===== src/rtl/keypad_pkg.sv =====
// Shared definitions for the keypad digit transmitter: FSM states, key map,
// matrix dimensions and small decode helpers.
package keypad_pkg;

   localparam int ROW_W = 4;
   localparam int COL_W = 4;

   typedef enum logic [2:0] {
      ST_IDLE,
      ST_SCAN,
      ST_DEBOUNCE,
      ST_EMIT,
      ST_HELD,
      ST_RELEASE
   } state_e;

   // Code for each key, indexed by {row, col}; element 0 is row 0 / col 0.
   // '*' encodes as E and '#' as F.
   localparam logic [15:0][3:0] KEY_MAP = {
      4'hD, 4'hF, 4'h0, 4'hE,   // row 3, col 3..0
      4'hC, 4'h9, 4'h8, 4'h7,   // row 2
      4'hB, 4'h6, 4'h5, 4'h4,   // row 1
      4'hA, 4'h3, 4'h2, 4'h1    // row 0
   };

   typedef struct packed {
      logic       hit;   // exactly one column is low
      logic [1:0] idx;   // index of that column
   } col_hit_t;

   // Accept only a single low column; none or several (ghosting) is no hit.
   function automatic col_hit_t col_decode(input logic [COL_W-1:0] col_s);
      col_hit_t res;
      // NOTE: give the result a default before the case so no path leaves it unassigned.
      res = '0;
      case (col_s)
         4'b1110: res = '{1'b1, 2'd0};
         4'b1101: res = '{1'b1, 2'd1};
         4'b1011: res = '{1'b1, 2'd2};
         4'b0111: res = '{1'b1, 2'd3};
         default: res = '0;
      endcase
      return res;
   endfunction

   // Active-low one-hot drive pattern for the given row.
   function automatic logic [ROW_W-1:0] row_drive(input logic [1:0] row);
      return ~(ROW_W'(1) << row);
   endfunction

endpackage


===== src/rtl/keypad_sync.sv =====
// Two-flop synchronizer for the asynchronous keypad column inputs.
// Resets to all-high, the idle (no key) column level.
module keypad_sync
   import keypad_pkg::*;
(
   input  logic             clk,
   input  logic             rst,
   input  logic [COL_W-1:0] col_n_i,
   output logic [COL_W-1:0] col_s_o
);

   logic [COL_W-1:0] meta_q;
   logic [COL_W-1:0] sync_q;

   // Double-register the raw columns before any decision uses them.
   always_ff @(posedge clk or negedge rst) begin
      if (!rst) begin
         meta_q <= '1;
         sync_q <= '1;
      end else begin
         // NOTE: non-blocking so each flop takes the value from before the edge.
         meta_q <= col_n_i;
         sync_q <= meta_q;
      end
   end

   assign col_s_o = sync_q;

endmodule


===== src/rtl/keypad_digit_tx.sv =====
// 4x4 keypad scanner, debouncer and digit encoder. Each accepted press gives
// a one-cycle key_valid strobe with the mapped code on key_digit.
// Optional feature: define KEYPAD_AUTOREPEAT_EN to re-emit the held key every
// REPEAT_DLY cycles; without it exactly one strobe is produced per press.
module keypad_digit_tx
   import keypad_pkg::*;
#(
   parameter int SCAN_DIV   = 16,
   parameter int DEBOUNCE   = 1000,
   parameter int REPEAT_DLY = 50000
) (
   input  logic             clk,
   input  logic             rst,
   input  logic             scan_en,
   input  logic [COL_W-1:0] col_n,
   output logic [ROW_W-1:0] row_n,
   output logic [3:0]       key_digit,
   output logic             key_valid,
   output logic             key_held
);

   localparam int SCW = $clog2(SCAN_DIV) + 1;
   localparam int DBW = $clog2(DEBOUNCE) + 1;
   localparam logic [SCW-1:0] SCAN_LAST = SCW'(SCAN_DIV - 1);
   localparam logic [DBW-1:0] DB_LAST   = DBW'(DEBOUNCE - 1);

`ifdef KEYPAD_AUTOREPEAT_EN
   localparam int RPW = $clog2(REPEAT_DLY) + 1;
   // HELD is entered one cycle after the strobe, so the repeat fires two
   // counts early to land exactly REPEAT_DLY cycles after the previous one.
   localparam logic [RPW-1:0] REP_LAST = RPW'(REPEAT_DLY - 2);
   logic [RPW-1:0] rep_q;
`else
   // Repeat interval is meaningless without auto-repeat.
   logic unused_repeat;
   assign unused_repeat = ^REPEAT_DLY;
`endif

   logic [COL_W-1:0] col_s;
   col_hit_t         col_hit;

   state_e           state_q;
   logic [1:0]       row_q;
   logic [1:0]       col_idx_q;
   logic [COL_W-1:0] pat_q;
   logic [SCW-1:0]   scan_cnt_q;
   logic [DBW-1:0]   cnt_q;
   logic [ROW_W-1:0] row_n_q;
   logic [3:0]       key_digit_q;
   logic             key_valid_q;
   logic             key_held_q;

   keypad_sync u_sync (
      .clk     (clk),
      .rst     (rst),
      .col_n_i (col_n),
      .col_s_o (col_s)
   );

   assign col_hit = col_decode(col_s);

   // Scan / debounce / emit / release state machine with registered outputs.
   always_ff @(posedge clk or negedge rst) begin
      if (!rst) begin
         state_q     <= ST_IDLE;
         row_q       <= 2'd0;
         col_idx_q   <= 2'd0;
         pat_q       <= '1;
         scan_cnt_q  <= '0;
         cnt_q       <= '0;
         row_n_q     <= '1;
         key_digit_q <= 4'h0;
         key_valid_q <= 1'b0;
         key_held_q  <= 1'b0;
`ifdef KEYPAD_AUTOREPEAT_EN
         rep_q       <= '0;
`endif
      end else begin
         // NOTE: strobe defaults low here; only the entries into EMIT raise it.
         key_valid_q <= 1'b0;
`ifdef KEYPAD_AUTOREPEAT_EN
         rep_q       <= '0;
`endif
         if (!scan_en) begin
            state_q    <= ST_IDLE;
            row_n_q    <= '1;
            key_held_q <= 1'b0;
            scan_cnt_q <= '0;
            cnt_q      <= '0;
         end else begin
            case (state_q)
               ST_IDLE: begin
                  state_q    <= ST_SCAN;
                  row_q      <= 2'd0;
                  row_n_q    <= row_drive(2'd0);
                  scan_cnt_q <= '0;
               end

               ST_SCAN: begin
                  if (scan_cnt_q == SCAN_LAST) begin
                     scan_cnt_q <= '0;
                     if (col_hit.hit) begin
                        pat_q     <= col_s;
                        col_idx_q <= col_hit.idx;
                        cnt_q     <= '0;
                        state_q   <= ST_DEBOUNCE;
                     end else begin
                        row_q   <= row_q + 2'd1;
                        row_n_q <= row_drive(row_q + 2'd1);
                     end
                  end else begin
                     scan_cnt_q <= scan_cnt_q + SCW'(1);
                  end
               end

               ST_DEBOUNCE: begin
                  if (col_s != pat_q) begin
                     state_q    <= ST_SCAN;
                     scan_cnt_q <= '0;
                     row_q      <= row_q + 2'd1;
                     row_n_q    <= row_drive(row_q + 2'd1);
                  end else if (cnt_q == DB_LAST) begin
                     state_q     <= ST_EMIT;
                     key_valid_q <= 1'b1;
                     key_digit_q <= KEY_MAP[{row_q, col_idx_q}];
                  end else begin
                     cnt_q <= cnt_q + DBW'(1);
                  end
               end

               ST_EMIT: begin
                  state_q    <= ST_HELD;
                  key_held_q <= 1'b1;
               end

               ST_HELD: begin
                  if (col_s == '1) begin
                     state_q <= ST_RELEASE;
                     cnt_q   <= '0;
                  end
`ifdef KEYPAD_AUTOREPEAT_EN
                  else if (rep_q == REP_LAST) begin
                     state_q     <= ST_EMIT;
                     key_valid_q <= 1'b1;
                     key_digit_q <= KEY_MAP[{row_q, col_idx_q}];
                  end else begin
                     rep_q <= rep_q + RPW'(1);
                  end
`endif
               end

               ST_RELEASE: begin
                  if (col_s != '1) begin
                     state_q <= ST_HELD;
                     cnt_q   <= '0;
                  end else if (cnt_q == DB_LAST) begin
                     state_q    <= ST_SCAN;
                     key_held_q <= 1'b0;
                     row_q      <= 2'd0;
                     row_n_q    <= row_drive(2'd0);
                     scan_cnt_q <= '0;
                  end else begin
                     cnt_q <= cnt_q + DBW'(1);
                  end
               end

               default: begin
                  state_q <= ST_IDLE;
                  row_n_q <= '1;
               end
            endcase
         end
      end
   end

   assign row_n     = row_n_q;
   assign key_digit = key_digit_q;
   assign key_valid = key_valid_q;
   assign key_held  = key_held_q;

endmodule


===== config.mk =====
export PLATFORM = ihp-sg13g2
export DESIGN_NAME = keypad_digit_tx
export DESIGN_NICKNAME = d
export VERILOG_FILES = /design/src/rtl/keypad_pkg.sv /design/src/rtl/keypad_sync.sv /design/src/rtl/keypad_digit_tx.sv
export SDC_FILE = /design/constraint.sdc
export NUM_CORES = 1
export LEC_CHECK = 0
export BUFFER_PORTS_ARGS = -buffer_cell sg13g2_buf_2
export CORE_ASPECT_RATIO = 1.4
export CORE_MARGIN = 20
export CORE_UTILIZATION = 45
export DETAILED_ROUTE_END_ITERATION = 10
export GPL_ROUTABILITY_DRIVEN = 0
export PLACE_DENSITY = 0.63
export REMOVE_ABC_BUFFERS = 1
export SLEW_MARGIN = 25
export SYNTH_ARGS = -nofsm -noshare
export SYNTH_HDL_FRONTEND = slang
export SYNTH_SLANG_ARGS = --single-unit

===== constraint.sdc =====
create_clock -name clk -period 1.67 [get_ports clk]
set_input_delay 0 -clock clk [delete_from_list [all_inputs] [get_ports clk]]
set_output_delay 0 -clock clk [all_outputs]
set_load 0.01 [all_outputs]

======== Word-level counts from Yosys, hierarchy flattened ========
Memories as Yosys holds them, arrays and structs flattened. A register that Yosys moved wholly into a read port is not among the register bits.
Cells that the tools add are included.
word-level totals
  memories kept ........................... 1
  output and inout port bits .............. 10
  bits in read-only memories .............. 64
  register bits after elaboration ......... 41
  logic and storage cells ................. 108
memories
  name             depth  bits a word  read ports  clocked after Yosys merged registers in  wr ports  line                    text
  (no name shown)  16     4            1           1                                        0         keypad_digit_tx.sv:125  key_digit_q <= KEY_MAP[{row_q, col_idx_q}];
cells by class
  bitwise gates (word level) .............. 2
  multiplexer cells ....................... 45
  add/subtract/negate cells ............... 3
  shifts and indexed selects .............. 1
  reductions and logical operators ........ 12
  equality and inequality tests ........... 33
operators with widths
  kind                     count
  $mux W11                 7
  $pmux W11 S4             1
  $mux W5                  5
  $mux W3                  8
  $mux W4                  6
  $ne A3 B3 Y1 const B     8
  $pmux W4 S5              1
  $pmux W5 S4              1
  $pmux W3 S6              1
  $eq A4 B4 Y1 const B     4
  $ne A2 B2 Y1 const B     6
  $ne A4 B4 Y1 const B     3
  $pmux W3 S4              1
  $reduce_and A4 Y1        3
  $add A11 B1 Y11 const B  1
  $eq A11 B10 Y1 const B   1
  $mux W2                  5
  $ne A5 B1 Y1 const B     2
  $reduce_and A5 Y1        2
  $pmux W2 S4              1
  $mux W1                  7
  $reduce_and A7 Y1        1
  $eq A3 B2 Y1 const B     2
  $eq A3 B3 Y1 const B     2
  other kinds (17)         17

======== Depth between registers and ports, before layout ========
Gate-level depths: netlist of run 1.
  word-level depth ........................ 7
  gate-level depth with buffers ........... 9
  gate-level depth less buffers ........... 6

======== Modules after synthesis ========
From an unflattened synthesis of run 1, not the netlist that was laid out.
second synthesis, totals
  cell total of the unflattened synthesis .. 271
  area, all modules ....................... 4,399.8 sq um
modules (own cells, without submodules)
  module           times used  cells each  area an instance (sq um)
  keypad_digit_tx  1           255         3,949.8
  keypad_sync      1           16          450.0

======== Least setup slack after synthesis of run 1 ========
OpenSTA, ideal clock, no wires.
  path kind ............................... register -> register
  start point ............................. register u_sync.sync_q[3], in the netlist u_sync.col_s_o[3]
  end point ............................... register state_q[0]
  required time ........................... 1,551 ps
  clock period less this slack ............ 1,237 ps
  arrival time ............................ 1,118 ps
  slack ................................... 433 ps
  cell stages (with the launch flop) ...... 8
  path through ............................ dfrbpq_1 buf_8 xnor2_1 or3_1 a21o_1 a221oi_1 mux2_1 a21o_1
between the ends
  word-level cells in the longest chain between the ends .. 4
  elaborated cells between the ends (all ways) .. 17
  those cells by class .................... eq/ne: 11; mux: 5; reduce/logical: 1
ends and longest elaborated chain
  element                                                        line                   text
  start: declaration                                             keypad_sync.sv:13      logic [COL_W-1:0] sync_q;
  start signal: assignment                                       keypad_sync.sv:23      sync_q <= meta_q;
  $eq A4 B3 Y1 (tied with other cells)                           keypad_pkg.sv:36       case (col_s)
  $pmux W3 S4 (tied with other cells)                            keypad_pkg.sv:36
  $ne A3 B3 Y1 (no source line) or $pmux W3 S6 (tied branches)   --
  $reduce_and A5 Y1 (no source line) or $mux W3 (tied branches)  --
  end signal: assignment                                         keypad_digit_tx.sv:65  state_q <= ST_IDLE;
  end signal: assignment                                         keypad_digit_tx.sv:85  state_q <= ST_IDLE;
  end signal: assignment                                         keypad_digit_tx.sv:93  state_q <= ST_SCAN;
  end: declaration                                               keypad_digit_tx.sv:42  state_e state_q;
Parallel ways exist; a longest one is shown, timed or not.
A chain may end at the register's enable or synchronous reset.

======== Final worst setup path of run 1 ========
  start point ............................. register cnt_q[0]
  end point ............................... register scan_cnt_q[2]
between the ends
  word-level cells in the longest chain between the ends .. 3
ends and longest elaborated chain
  element                             line                    text
  start: declaration                  keypad_digit_tx.sv:47   logic [DBW-1:0] cnt_q;
  start signal: assignment            keypad_digit_tx.sv:127  cnt_q <= cnt_q + DBW'(1);
  start signal: assignment            keypad_digit_tx.sv:163  cnt_q <= cnt_q + DBW'(1);
  $eq A11 B10 Y1                      keypad_digit_tx.sv:156  end else if (cnt_q == DB_LAST) begin
  $ne A3 B3 Y1 (no source line)       --
  $reduce_and A4 Y1 (no source line)  --
  end signal: assignment              keypad_digit_tx.sv:112  scan_cnt_q <= scan_cnt_q + SCW'(1);
  end: declaration                    keypad_digit_tx.sv:46   logic [SCW-1:0] scan_cnt_q;
No other way between the ends.

==> results of run 1 <==
==> synthesized netlist by cell type (all sizes together) <==
cell type	number	area, um^2
a21o	4	50.80
a21oi	23	208.7
a221oi	7	101.6
a22oi	1	10.85
and2	6	54.43
and3	2	25.40
buf	15	183.3
dfrbpq	45	2204
inv	19	103.4
mux2	14	254.0
nand2	16	116.1
nand2b	11	105.2
nand3	13	117.9
nand3b	4	50.80
nand4	4	43.55
nor2	17	123.4
nor2b	10	90.72
nor3	6	54.43
nor4	2	43.55
o21ai	39	353.8
or2	4	36.29
or3	3	38.10
or4	1	14.52
xnor2	8	116.1
xor2	1	14.52
==> worst max-delay path: cells and delay by family, from the launching register on <==
| kind | cells | cell delay, ns |
|---|---|---|
| flops | 1 | 0.24 |
| buf+inv | 2 | 0.31 |
| compound gates | 2 | 0.25 |
| simple gates | 4 | 0.54 |
==> power by group through the flow <==
stage	Sequential, mW	Clock, mW	Combinational [mW]
after global routing	1.69	0.497	0.798
after floorplan	1.70	0	0.475
after CTS	1.68	0.460	0.715
after detailed placement	1.70	0	0.698
after global placement	1.70	0	0.705
final	1.68	0.438	0.714
==> registers in the layout, indices dropped and copies added (netlist names) <==
| signal | flops |
|---|---|
| key_valid | 1 |
| state_q | 3 |
| row_q | 2 |
| u_sync.meta_q | 4 |
| pat_q | 4 |
| key_digit | 4 |
| row_n | 4 |
| u_sync.col_s_o | 4 |
| key_held | 1 |
| col_idx_q | 2 |
| cnt_q | 11 |
| scan_cnt_q | 5 |
==> metal layers <==
layer   vias up  part of all wire, %
Metal5        -                    0
Metal4        0                  3.4
Metal3       36                   38
Metal2      910                   59
Metal1     1073                    -
==> area by class of cell <==
class / count / area, um^2 / share of cell area, %
sequential: 45 / 2205 / 45.02
inverter: 19 / 103.4 / 2.112
clock inverter: 3 / 16.33 / 0.3335
clock buffer: 9 / 130.6 / 2.668
timing repair buffer: 46 / 417.3 / 8.522
multi-input combinational: 196 / 2025 / 41.35
==> final timing paths <==
check,endpoint,slack (ns)
max,scan_cnt_q[2]$_DFFE_PN0P_,0.22
min reg2reg,u_sync.col_s_o[3]$_DFF_PN1_,0.20
max in group asynchronous,key_valid$_DFF_PN0_,0.78
min,u_sync.col_s_o[3]$_DFF_PN1_,0.20
min in group asynchronous,cnt_q[5]$_DFFE_PN0P_,0.35
max reg2reg,scan_cnt_q[2]$_DFFE_PN0P_,0.22
==> cell usage in the layout (no fill, tap or decap) <==
master,count
dfrbpq_1,45
o21ai_1,39
buf_1,24
a21oi_1,23
inv_1,22
nor2_1,17
nand2_1,16
buf_2,16
mux2_1,14
nand3_1,13
nand2b_1,10
nor2b_1,10
buf_4,9
xnor2_1,8
a221oi_1,7
nor3_1,6
and2_1,6
dlygate4sd3_1,6
or2_1,4
a21o_1,4
nand3b_1,4
nand4_1,4
or3_1,3
nor4_2,2
and3_1,2
xor2_1,1
nand2b_2,1
or4_1,1
a22oi_1,1
==> logic make-up (layout without fill, tap and decap cells) <==
logic type | after synthesis | count (layout) | synth area share, %
flip-flops | 45 | 45 | 48.82
multiplexers | 14 | 14 | 5.625
buffers and inverters | 34 | 77 | 6.348
XOR/XNOR | 9 | 9 | 2.893
AND/OR/NAND/NOR | 99 | 99 | 20.25
AO/OA/AOI/OAI | 74 | 74 | 16.07
==> repair_timing <==
item                                   CTS  global route
gates resized for setup                  0             0
endpoints found under the hold margin    8             0
hold buffers                             6             0
==> out/qor.txt, run 1 <==
Initial Util = 47.14%
Total grt overflow = 0
CP Max Fanout = 7
Clock sinks = 45
Worst Tran Pin Value = 0.3062 ns
Worst endpoint required time = 1.79 ns
Status = finished, final reports clean
Worst R2R Path Depth = 8
Clock-pin slew on the worst setup and hold paths = 0.05 ns
Dpl cells = 300
GRT Util Overall = 5.487%
NetSw = 0.7309 mW
Post-CTS Setup Repair Bufs = 0
Max_cap viols = 0
Power Density = 578.5 nW/um^2
Int Pwr = 2.102 mW
Power share of the clock group = 15.5%
Routed Metal2 length = 4.392 mm
Worst vdd ir = 3.228 mV
Share of cells above drive strength 1 = 8.805%
CTS Buf Count = 9
Routing usage on Metal2 = 15.65%
Die ar. = 19760 um^2
Max-slew violation count = 0
Root buffer cell = buf_4
I/O Pins = 17
NumNets Final = 324
Switching share of power = 25.80%
CTS tree = built
Routed wl Metal3 = 2.814 mm
Leak = 305.4 nW
Antenna diodes = 0
Max-fanout violation count = 0
RSZ-0062 raised after global routing = no
Reg2reg start = cnt_q[0]$_DFFE_PN0P_
Worst Hold Margin = 0.1956 ns
Final WL = 7.459 mm
Crit path largest cell delay = 0.24 ns
Comb pwr share = 25.2%
Floorplan die height = 158.5 um
FP Rows = 30
Vias/cell = 6.349
Metal3 GRT Util = 7.212%
H-tree depth = 3
Worst skew pair latency = 0.24 ns
Sequential Power Share = 59.3%
Syn-to-layout area delta = 8.437%
Antenna-violating nets left = 0
Number of register bits inferred by synthesis = 45
Max Freq = 0.6885 GHz
Fin Setup TNS = 0 ns
Crit-path cells = nand3_1 -> nor2_1 -> buf_1 -> nand3_1 -> a221oi_1 -> buf_1 -> nand2b_1 -> a21oi_1
First-pass GRT wire length = 12.23 mm
Setup ws final = 0.2176 ns
Sequential share of the synthesized area = 48.82%
Endpoint type of the worst setup path = flop
Initial antenna violation count = 0
Clk_skew = 0.007641 ns
Gr busiest metal = Metal2
Pre-CTS setup slack = 0.2365 ns
Final setup fails = 0
Cell area after synthesis = 4516 um^2
Unique masters post-synth = 29
Critical path's slowest cell = dfrbpq_1
Yosys warns = 1
CP Class = flop to flop
Min Tclk post-route = 1.452 ns
Post-route DRC violation count = 0
Final instance area = 4897 um^2
Largest net degree at the start of global routing = 9
Non-Filler Instances = 318
Fillers = 584
Startpoint types = flop
Core Box Area = 9580 um^2
Final Hold Fails = 0
Hpwl dp = 5.478 mm
DRT iter0 DRCs = 116
Metal4 Routed Length = 252 um
DP Area = 4652 um^2
Die Width = 124.7 um
WL/cell = 23.46 um
Tapcell count = 0
Clk buf depth = 2
DRT Pass-1 Iters = 4
Period utilisation layout = 86.97%
Vias = 2019
Min-delay src = u_sync.meta_q[3]$_DFF_PN1_
Pwr Total = 2.833 mW
Syn avg cell area = 16.42 um^2
Slew headroom = 87.79%
Critical Path AT = 1.57 ns
Path type of the worst min-delay path = flop to flop
Metal4 GRT Util = 0.1161%
Post-Syn Instances = 275
Critical path startpoint = cnt_q[0]$_DFFE_PN0P_
Hold Crit Depth = 0
Port bufs = 16
Final core area utilization = 51.12%
Vias in the first global route = 2005
Note: power is estimated with default switching activity, not from simulation.
==> run 2: changes to the inputs <==
--- a/config.mk
+++ b/config.mk
@@ -8,10 +8,10 @@
 export BUFFER_PORTS_ARGS = -buffer_cell sg13g2_buf_2
 export CORE_ASPECT_RATIO = 1.4
 export CORE_MARGIN = 20
-export CORE_UTILIZATION = 45
+export CORE_UTILIZATION = 60
 export DETAILED_ROUTE_END_ITERATION = 10
 export GPL_ROUTABILITY_DRIVEN = 0
-export PLACE_DENSITY = 0.63
+export PLACE_DENSITY = 0.81
 export REMOVE_ABC_BUFFERS = 1
 export SLEW_MARGIN = 25
 export SYNTH_ARGS = -nofsm -noshare
==> run 2 against run 1 <==
Register-to-register slack worse by 0.05 ns. First-iteration DRC count increased by 11%. Die area decreased by 18%. Wire length decreased by 5.0%. Worst setup slack lost 0.049 ns. Critical path type unchanged.
==> out/qor.txt, run 2 (same netlist as run 1, synthesis figures left out) <==
Port bufs = 16 (unchanged)
Slew headroom = 85.21% (-2.6 points)
Slack of the worst reg-to-reg path = 0.17 ns (-0.05 ns)
Clock-pin slew on the worst setup and hold paths = 0.04 ns (about the same)
Max reg flops = 11 (unchanged)
Critical Path AT = 1.61 ns (+0.04 ns)
Die Width = 113.3 um (-9.1%)
Startpoint types = flop
Initial Util = 62.98% (+16 points)
Final setup fails = 0 (unchanged)
Tapcell count = 0 (unchanged)
Core Box Area = 7171 um^2 (-25%)
Resized cells post-CTS = 0 (unchanged)
Worst vdd ir = 4.021 mV (+25%)
Endpoint type of the worst setup path = flop
WL/cell = 22.42 um (-4.4%)
CTS tree = built
Max-fanout violation count = 0 (unchanged)
Routed Metal2 length = 3.902 mm (-11%)
Worst R2R Path Depth = 8 (unchanged)
Worst Tran Pin Value = 0.3707 ns (+0.06456 ns)
H-tree depth = 3 (unchanged)
Commonest non-fill, non-tap cell in the layout = dfrbpq_1
Critical path startpoint = state_q[2]$_DFFE_PN0P_
Top Registers = cnt_q: 11 flops, scan_cnt_q: 5 flops
Biggest register = cnt_q
Die ar. = 16170 um^2 (-18%)
Clk buf depth = 2 (unchanged)
Status = finished, final reports clean
Min Tclk post-route = 1.502 ns (+0.04922 ns)
I/O Pins = 17 (unchanged)
Worst Hold Margin = 0.1954 ns (-0.0002110 ns)
Most frequent cells in the layout = dfrbpq_1 (45), o21ai_1 (39), a21oi_1 (23)
R2R Path End = cnt_q[8]$_DFFE_PN0P_
Root buffer cell = buf_4
# hold bufs at CTS = 6 (unchanged)
Antenna-violating nets left = 0 (unchanged)
Max_cap viols = 0 (unchanged)
Final Hold Fails = 0 (unchanged)
Antenna diodes = 0 (unchanged)
Critical Path Sink = cnt_q[8]$_DFFE_PN0P_
Leak = 165.5 nW (-46%)
RSZ-0062 raised after global routing = no
Total grt overflow = 0 (unchanged)
DRT iter0 DRCs = 129 (+11%)
Clk_skew = 0.004815 ns (-0.002825 ns)
First-pass GRT wire length = 11.40 mm (-6.8%)
Floorplan die height = 142.7 um (-10%)
Final core area utilization = 68.09% (+17 points)
Metal4 Routed Length = 459 um (+82%)
Largest net degree at the start of global routing = 9 (unchanged)
DP Area = 4638 um^2 (-0.31%)
DRT Pass-1 Iters = 4 (unchanged)
CP Max Fanout = 7 (unchanged)
FP Rows = 26 (-13%)
Min-delay src = u_sync.meta_q[0]$_DFF_PN1_
Period utilisation layout = 89.92% (+2.9 points)
Reg2reg start = state_q[2]$_DFFE_PN0P_
Vias in the first global route = 1918 (-4.3%)
Pwr Total = 2.802 mW (-1.1%)
Routed wl Metal3 = 2.716 mm (-3.5%)
Worst skew pair latency = 0.23 ns (about the same)
Worst endpoint required time = 1.78 ns (about the same)
NumNets Final = 322 (-0.62%)
CP Class = flop to flop
Clock sinks = 45 (unchanged)
Initial antenna violation count = 0 (unchanged)
Final instance area = 4883 um^2 (-0.30%)
Share of cells above drive strength 1 = 8.861% (+0.056 points)
Power Density = 574.0 nW/um^2 (-0.78%)
Final WL = 7.086 mm (-5.0%)
Fin Setup TNS = 0 ns (unchanged)
CTS Buf Count = 9 (unchanged)
Post-route DRC violation count = 0 (unchanged)
Post-CTS Setup Repair Bufs = 0 (unchanged)
Syn-to-layout area delta = 8.116%
Path type of the worst min-delay path = flop to flop
Max-slew violation count = 0 (unchanged)
GRT Util Overall = 6.462% (+0.98 points)
Vias/cell = 6.541 (+3.0%)
Hpwl dp = 5.374 mm (-1.9%)
Max Freq = 0.6659 GHz (-3.3%)
Vias = 2067 (+2.4%)
[run 2: final cells by class]
| class | instances | area [um^2] |
|---|---|---|
| multi-input cells | 196 | 2025 |
| flip-flops and latches | 45 | 2205 |
| repair buffers | 44 | 402.8 |
| inverters | 19 | 103.4 |
| fillers | 351 | 2288 |
| clock buffers | 9 | 130.6 |
| clock inverters | 3 | 16.33 |
[run 2: per-stage QoR]
step	instances	setup slack (ns)
2_1_floorplan	260	0.2570
3_3_place_gp	298	0.2338
3_5_place_dp	298	0.1949
4_1_cts	316	0.1767
5_1_grt	316	0.06138
6_report	316	0.1684
[run 2: critical path, stage by stage (launching register included)]
cell and delay, ns:
dfrbpq_1 0.24, buf_1 0.13, nor2b_1 0.10, and3_1 0.13
o21ai_1 0.30, buf_1 0.22, nor2_1 0.07, o21ai_1 0.11
o21ai_1 0.07
[run 2: worst min-delay path by stage]
| stage | endpoint | slack (ns) | cells after the start |
|---|---|---|---|
| 2_1_floorplan | u_sync.meta_q[0]$_DFF_PN1_ | 0.05 | 1 |
| 3_3_place_gp | u_sync.meta_q[2]$_DFF_PN1_ | 0.11 | 2 |
| 3_5_place_dp | u_sync.meta_q[2]$_DFF_PN1_ | 0.11 | 2 |
| 4_1_cts | u_sync.col_s_o[0]$_DFF_PN1_ | 0.20 | 0 |
| 5_1_grt | u_sync.col_s_o[0]$_DFF_PN1_ | 0.20 | 0 |
| 6_report | u_sync.col_s_o[0]$_DFF_PN1_ | 0.20 | 0 |
[run 2: per-layer routing]
metal,up-vias,track usage (%),part of all wire [%]
Metal5,-,0,0.11
Metal1,1069,-,-
Metal4,6,0.09077,6.5
Metal2,900,18.37,55
Metal3,92,8.663,38
[run 2: report_power, final]
| part | switching, mW | total, mW | internal (mW) |
|---|---|---|---|
| registers | 0.0848 | 1.68 | 1.60 |
| clock network | 0.223 | 0.426 | 0.203 |
| logic | 0.400 | 0.691 | 0.291 |
==> run 3: changes to the inputs <==
--- a/config.mk
+++ b/config.mk
@@ -11,7 +11,8 @@
 export CORE_UTILIZATION = 60
 export DETAILED_ROUTE_END_ITERATION = 10
 export GPL_ROUTABILITY_DRIVEN = 0
-export PLACE_DENSITY = 0.81
+export HOLD_SLACK_MARGIN = 0.1
+export PLACE_DENSITY = 0.94
 export REMOVE_ABC_BUFFERS = 1
 export SLEW_MARGIN = 25
 export SYNTH_ARGS = -nofsm -noshare
==> run 3 against run 2 <==
Cell count unchanged. Global-route usage increased by 0.47 points. Count of clock-buffer cells in the layout unchanged.
==> out/qor.txt, run 3 (same netlist as run 1, synthesis figures left out) <==
CTS Buf Count = 9 (unchanged)
Startpoint types = flop
I/O Pins = 17 (unchanged)
Most frequent cells in the layout = dfrbpq_1 (45), o21ai_1 (39), a21oi_1 (23)
Min Tclk post-route = 1.509 ns (+0.007458 ns)
NumNets Final = 322 (unchanged)
Metal4 Routed Length = 649 um (+41%)
Clk buf depth = 2 (unchanged)
Worst Tran Pin Value = 0.3521 ns (-0.01867 ns)
Pre-CTS setup slack = 0.2036 ns (+0.008695 ns)
Total grt overflow = 0 (unchanged)
Period utilisation layout = 90.37% (+0.45 points)
Antenna diodes = 0 (unchanged)
WL/cell = 23.85 um (+6.4%)
Status = finished, final reports clean
Final Hold Fails = 0 (unchanged)
Max-fanout violation count = 0 (unchanged)
Initial Util = 62.98% (unchanged)
Leak = 170.6 nW (+3.1%)
CP Max Fanout = 8 (+1)
Vias = 2126 (+2.9%)
Max-slew violation count = 0 (unchanged)
Clock sinks = 45 (unchanged)
Clock-pin slew on the worst setup and hold paths = 0.05 ns (about the same)
Antenna-violating nets left = 0 (unchanged)
Pwr Total = 2.838 mW (+1.3%)
Root buffer cell = buf_4
Power Density = 581.3 nW/um^2 (+1.3%)
DRT Pass-1 Iters = 4 (unchanged)
Vias/cell = 6.728 (+2.9%)
Top Registers = cnt_q: 11 flops, scan_cnt_q: 5 flops
FP Rows = 26 (unchanged)
Max reg flops = 11 (unchanged)
Worst skew pair latency = 0.23 ns (about the same)
First-pass GRT wire length = 12.19 mm (+6.9%)
Initial antenna violation count = 0 (unchanged)
Slew headroom = 85.96% (+0.74 points)
Routed Metal2 length = 4.078 mm (+4.5%)
Tapcell count = 0 (unchanged)
Biggest register = cnt_q
Setup ws final = 0.1609 ns (-0.007458 ns)
Routed wl Metal3 = 2.770 mm (+2.0%)
Clk_skew = 0.007340 ns (+0.002524 ns)
Commonest non-fill, non-tap cell in the layout = dfrbpq_1
Final setup fails = 0 (unchanged)
RSZ-0062 raised after global routing = no
Port bufs = 16 (unchanged)
Syn-to-layout area delta = 8.116% (unchanged)
Max Freq = 0.6626 GHz (-0.49%)
H-tree depth = 3 (unchanged)
Resized cells post-CTS = 0 (unchanged)
Critical Path AT = 1.63 ns (+0.02 ns)
Floorplan die height = 142.7 um (unchanged)
CP Class = flop to flop
Core Box Area = 7171 um^2 (unchanged)
CTS tree = built
Hpwl dp = 5.602 mm (+4.3%)
Worst endpoint required time = 1.79 ns (about the same)
Worst vdd ir = 6.346 mV (+58%)
Die Width = 113.3 um (unchanged)
Vias in the first global route = 2004 (+4.5%)
Fin Setup TNS = 0 ns (unchanged)
Largest net degree at the start of global routing = 9 (unchanged)
Die ar. = 16170 um^2 (unchanged)
Path type of the worst min-delay path = flop to flop
Endpoint type of the worst setup path = flop
Post-route DRC violation count = 0 (unchanged)
Max_cap viols = 0 (unchanged)
Share of cells above drive strength 1 = 8.861% (unchanged)
DRT iter0 DRCs = 145 (+12%)
GRT Util Overall = 6.931% (+0.47 points)
Final WL = 7.537 mm (+6.4%)
[run 3: cell counts in the layout (fill, tap and decap cells not counted)]
Identical to the previous run, type by type.
[run 3: cell type report]
type                    count  area [um^2]
clock buffers               9        130.6
clock inverters             3        16.33
fillers                   333         2288
inverters                  19        103.4
multi-input cells         196         2025
flip-flops and latches     45         2205
repair buffers             44        402.8
[run 3: worst max-delay path, cell delays in order, from the launching register on]
cell and delay (ns):
dfrbpq_1 0.29, xnor2_1 0.13, nand3_1 0.18, buf_1 0.12
nor2_1 0.17, nand3_1 0.31, mux2_1 0.20
[run 3: path summary, 6_finish.rpt]
| check | from | to | slack [ns] | cells after the start |
|---|---|---|---|---|
| max reg2reg | u_sync.col_s_o[3]$_DFF_PN1_ | key_digit[2]$_DFFE_PN0P_ | 0.16 | 6 |
| max in group asynchronous | rst | row_q[1]$_DFFE_PN0P_ | 0.81 | 4 |
| min in group asynchronous | rst | cnt_q[10]$_DFFE_PN0P_ | 0.33 | 2 |
| min | u_sync.meta_q[3]$_DFF_PN1_ | u_sync.col_s_o[3]$_DFF_PN1_ | 0.19 | 0 |
| min reg2reg | u_sync.meta_q[3]$_DFF_PN1_ | u_sync.col_s_o[3]$_DFF_PN1_ | 0.19 | 0 |
| max | u_sync.col_s_o[3]$_DFF_PN1_ | key_digit[2]$_DFFE_PN0P_ | 0.16 | 6 |
[run 3: metrics by stage]
stage | util [%] | area (um^2) | cells | hold slack (ns)
floorplan | - | 4333 | 260 | 0.05084
global placement | 64.37 | 4616 | 295 | 0.1076
detailed placement | 64.37 | 4616 | 295 | 0.1082
CTS | 67.79 | 4861 | 313 | 0.1939
global route | 68.09 | 4883 | 316 | 0.1966
finish | 68.09 | 4883 | 316 | 0.1892
[run 3: repair_timing]
action / in CTS / in global routing
hold endpoints to repair: 8 / 0
hold buffers: 6 / 0
endpoints found under the setup margin: 0 / 1
setup buffers: 0 / 3
[run 3: routing by layer]
layer / vias to the layer above / global-route usage, % / share of wire (%)
Metal2: 951 / 20.21 / 54
Metal3: 98 / 8.549 / 37
Metal5: - / 0 / 0.50
Metal4: 3 / 0.5749 / 8.6
Metal1: 1074 / - / -
[run 3: report_power, final]
part           internal [mW]  switching [mW]
Combinational          0.296           0.422
Clock                  0.203           0.231
Sequential              1.60          0.0870
Total                   2.10           0.740
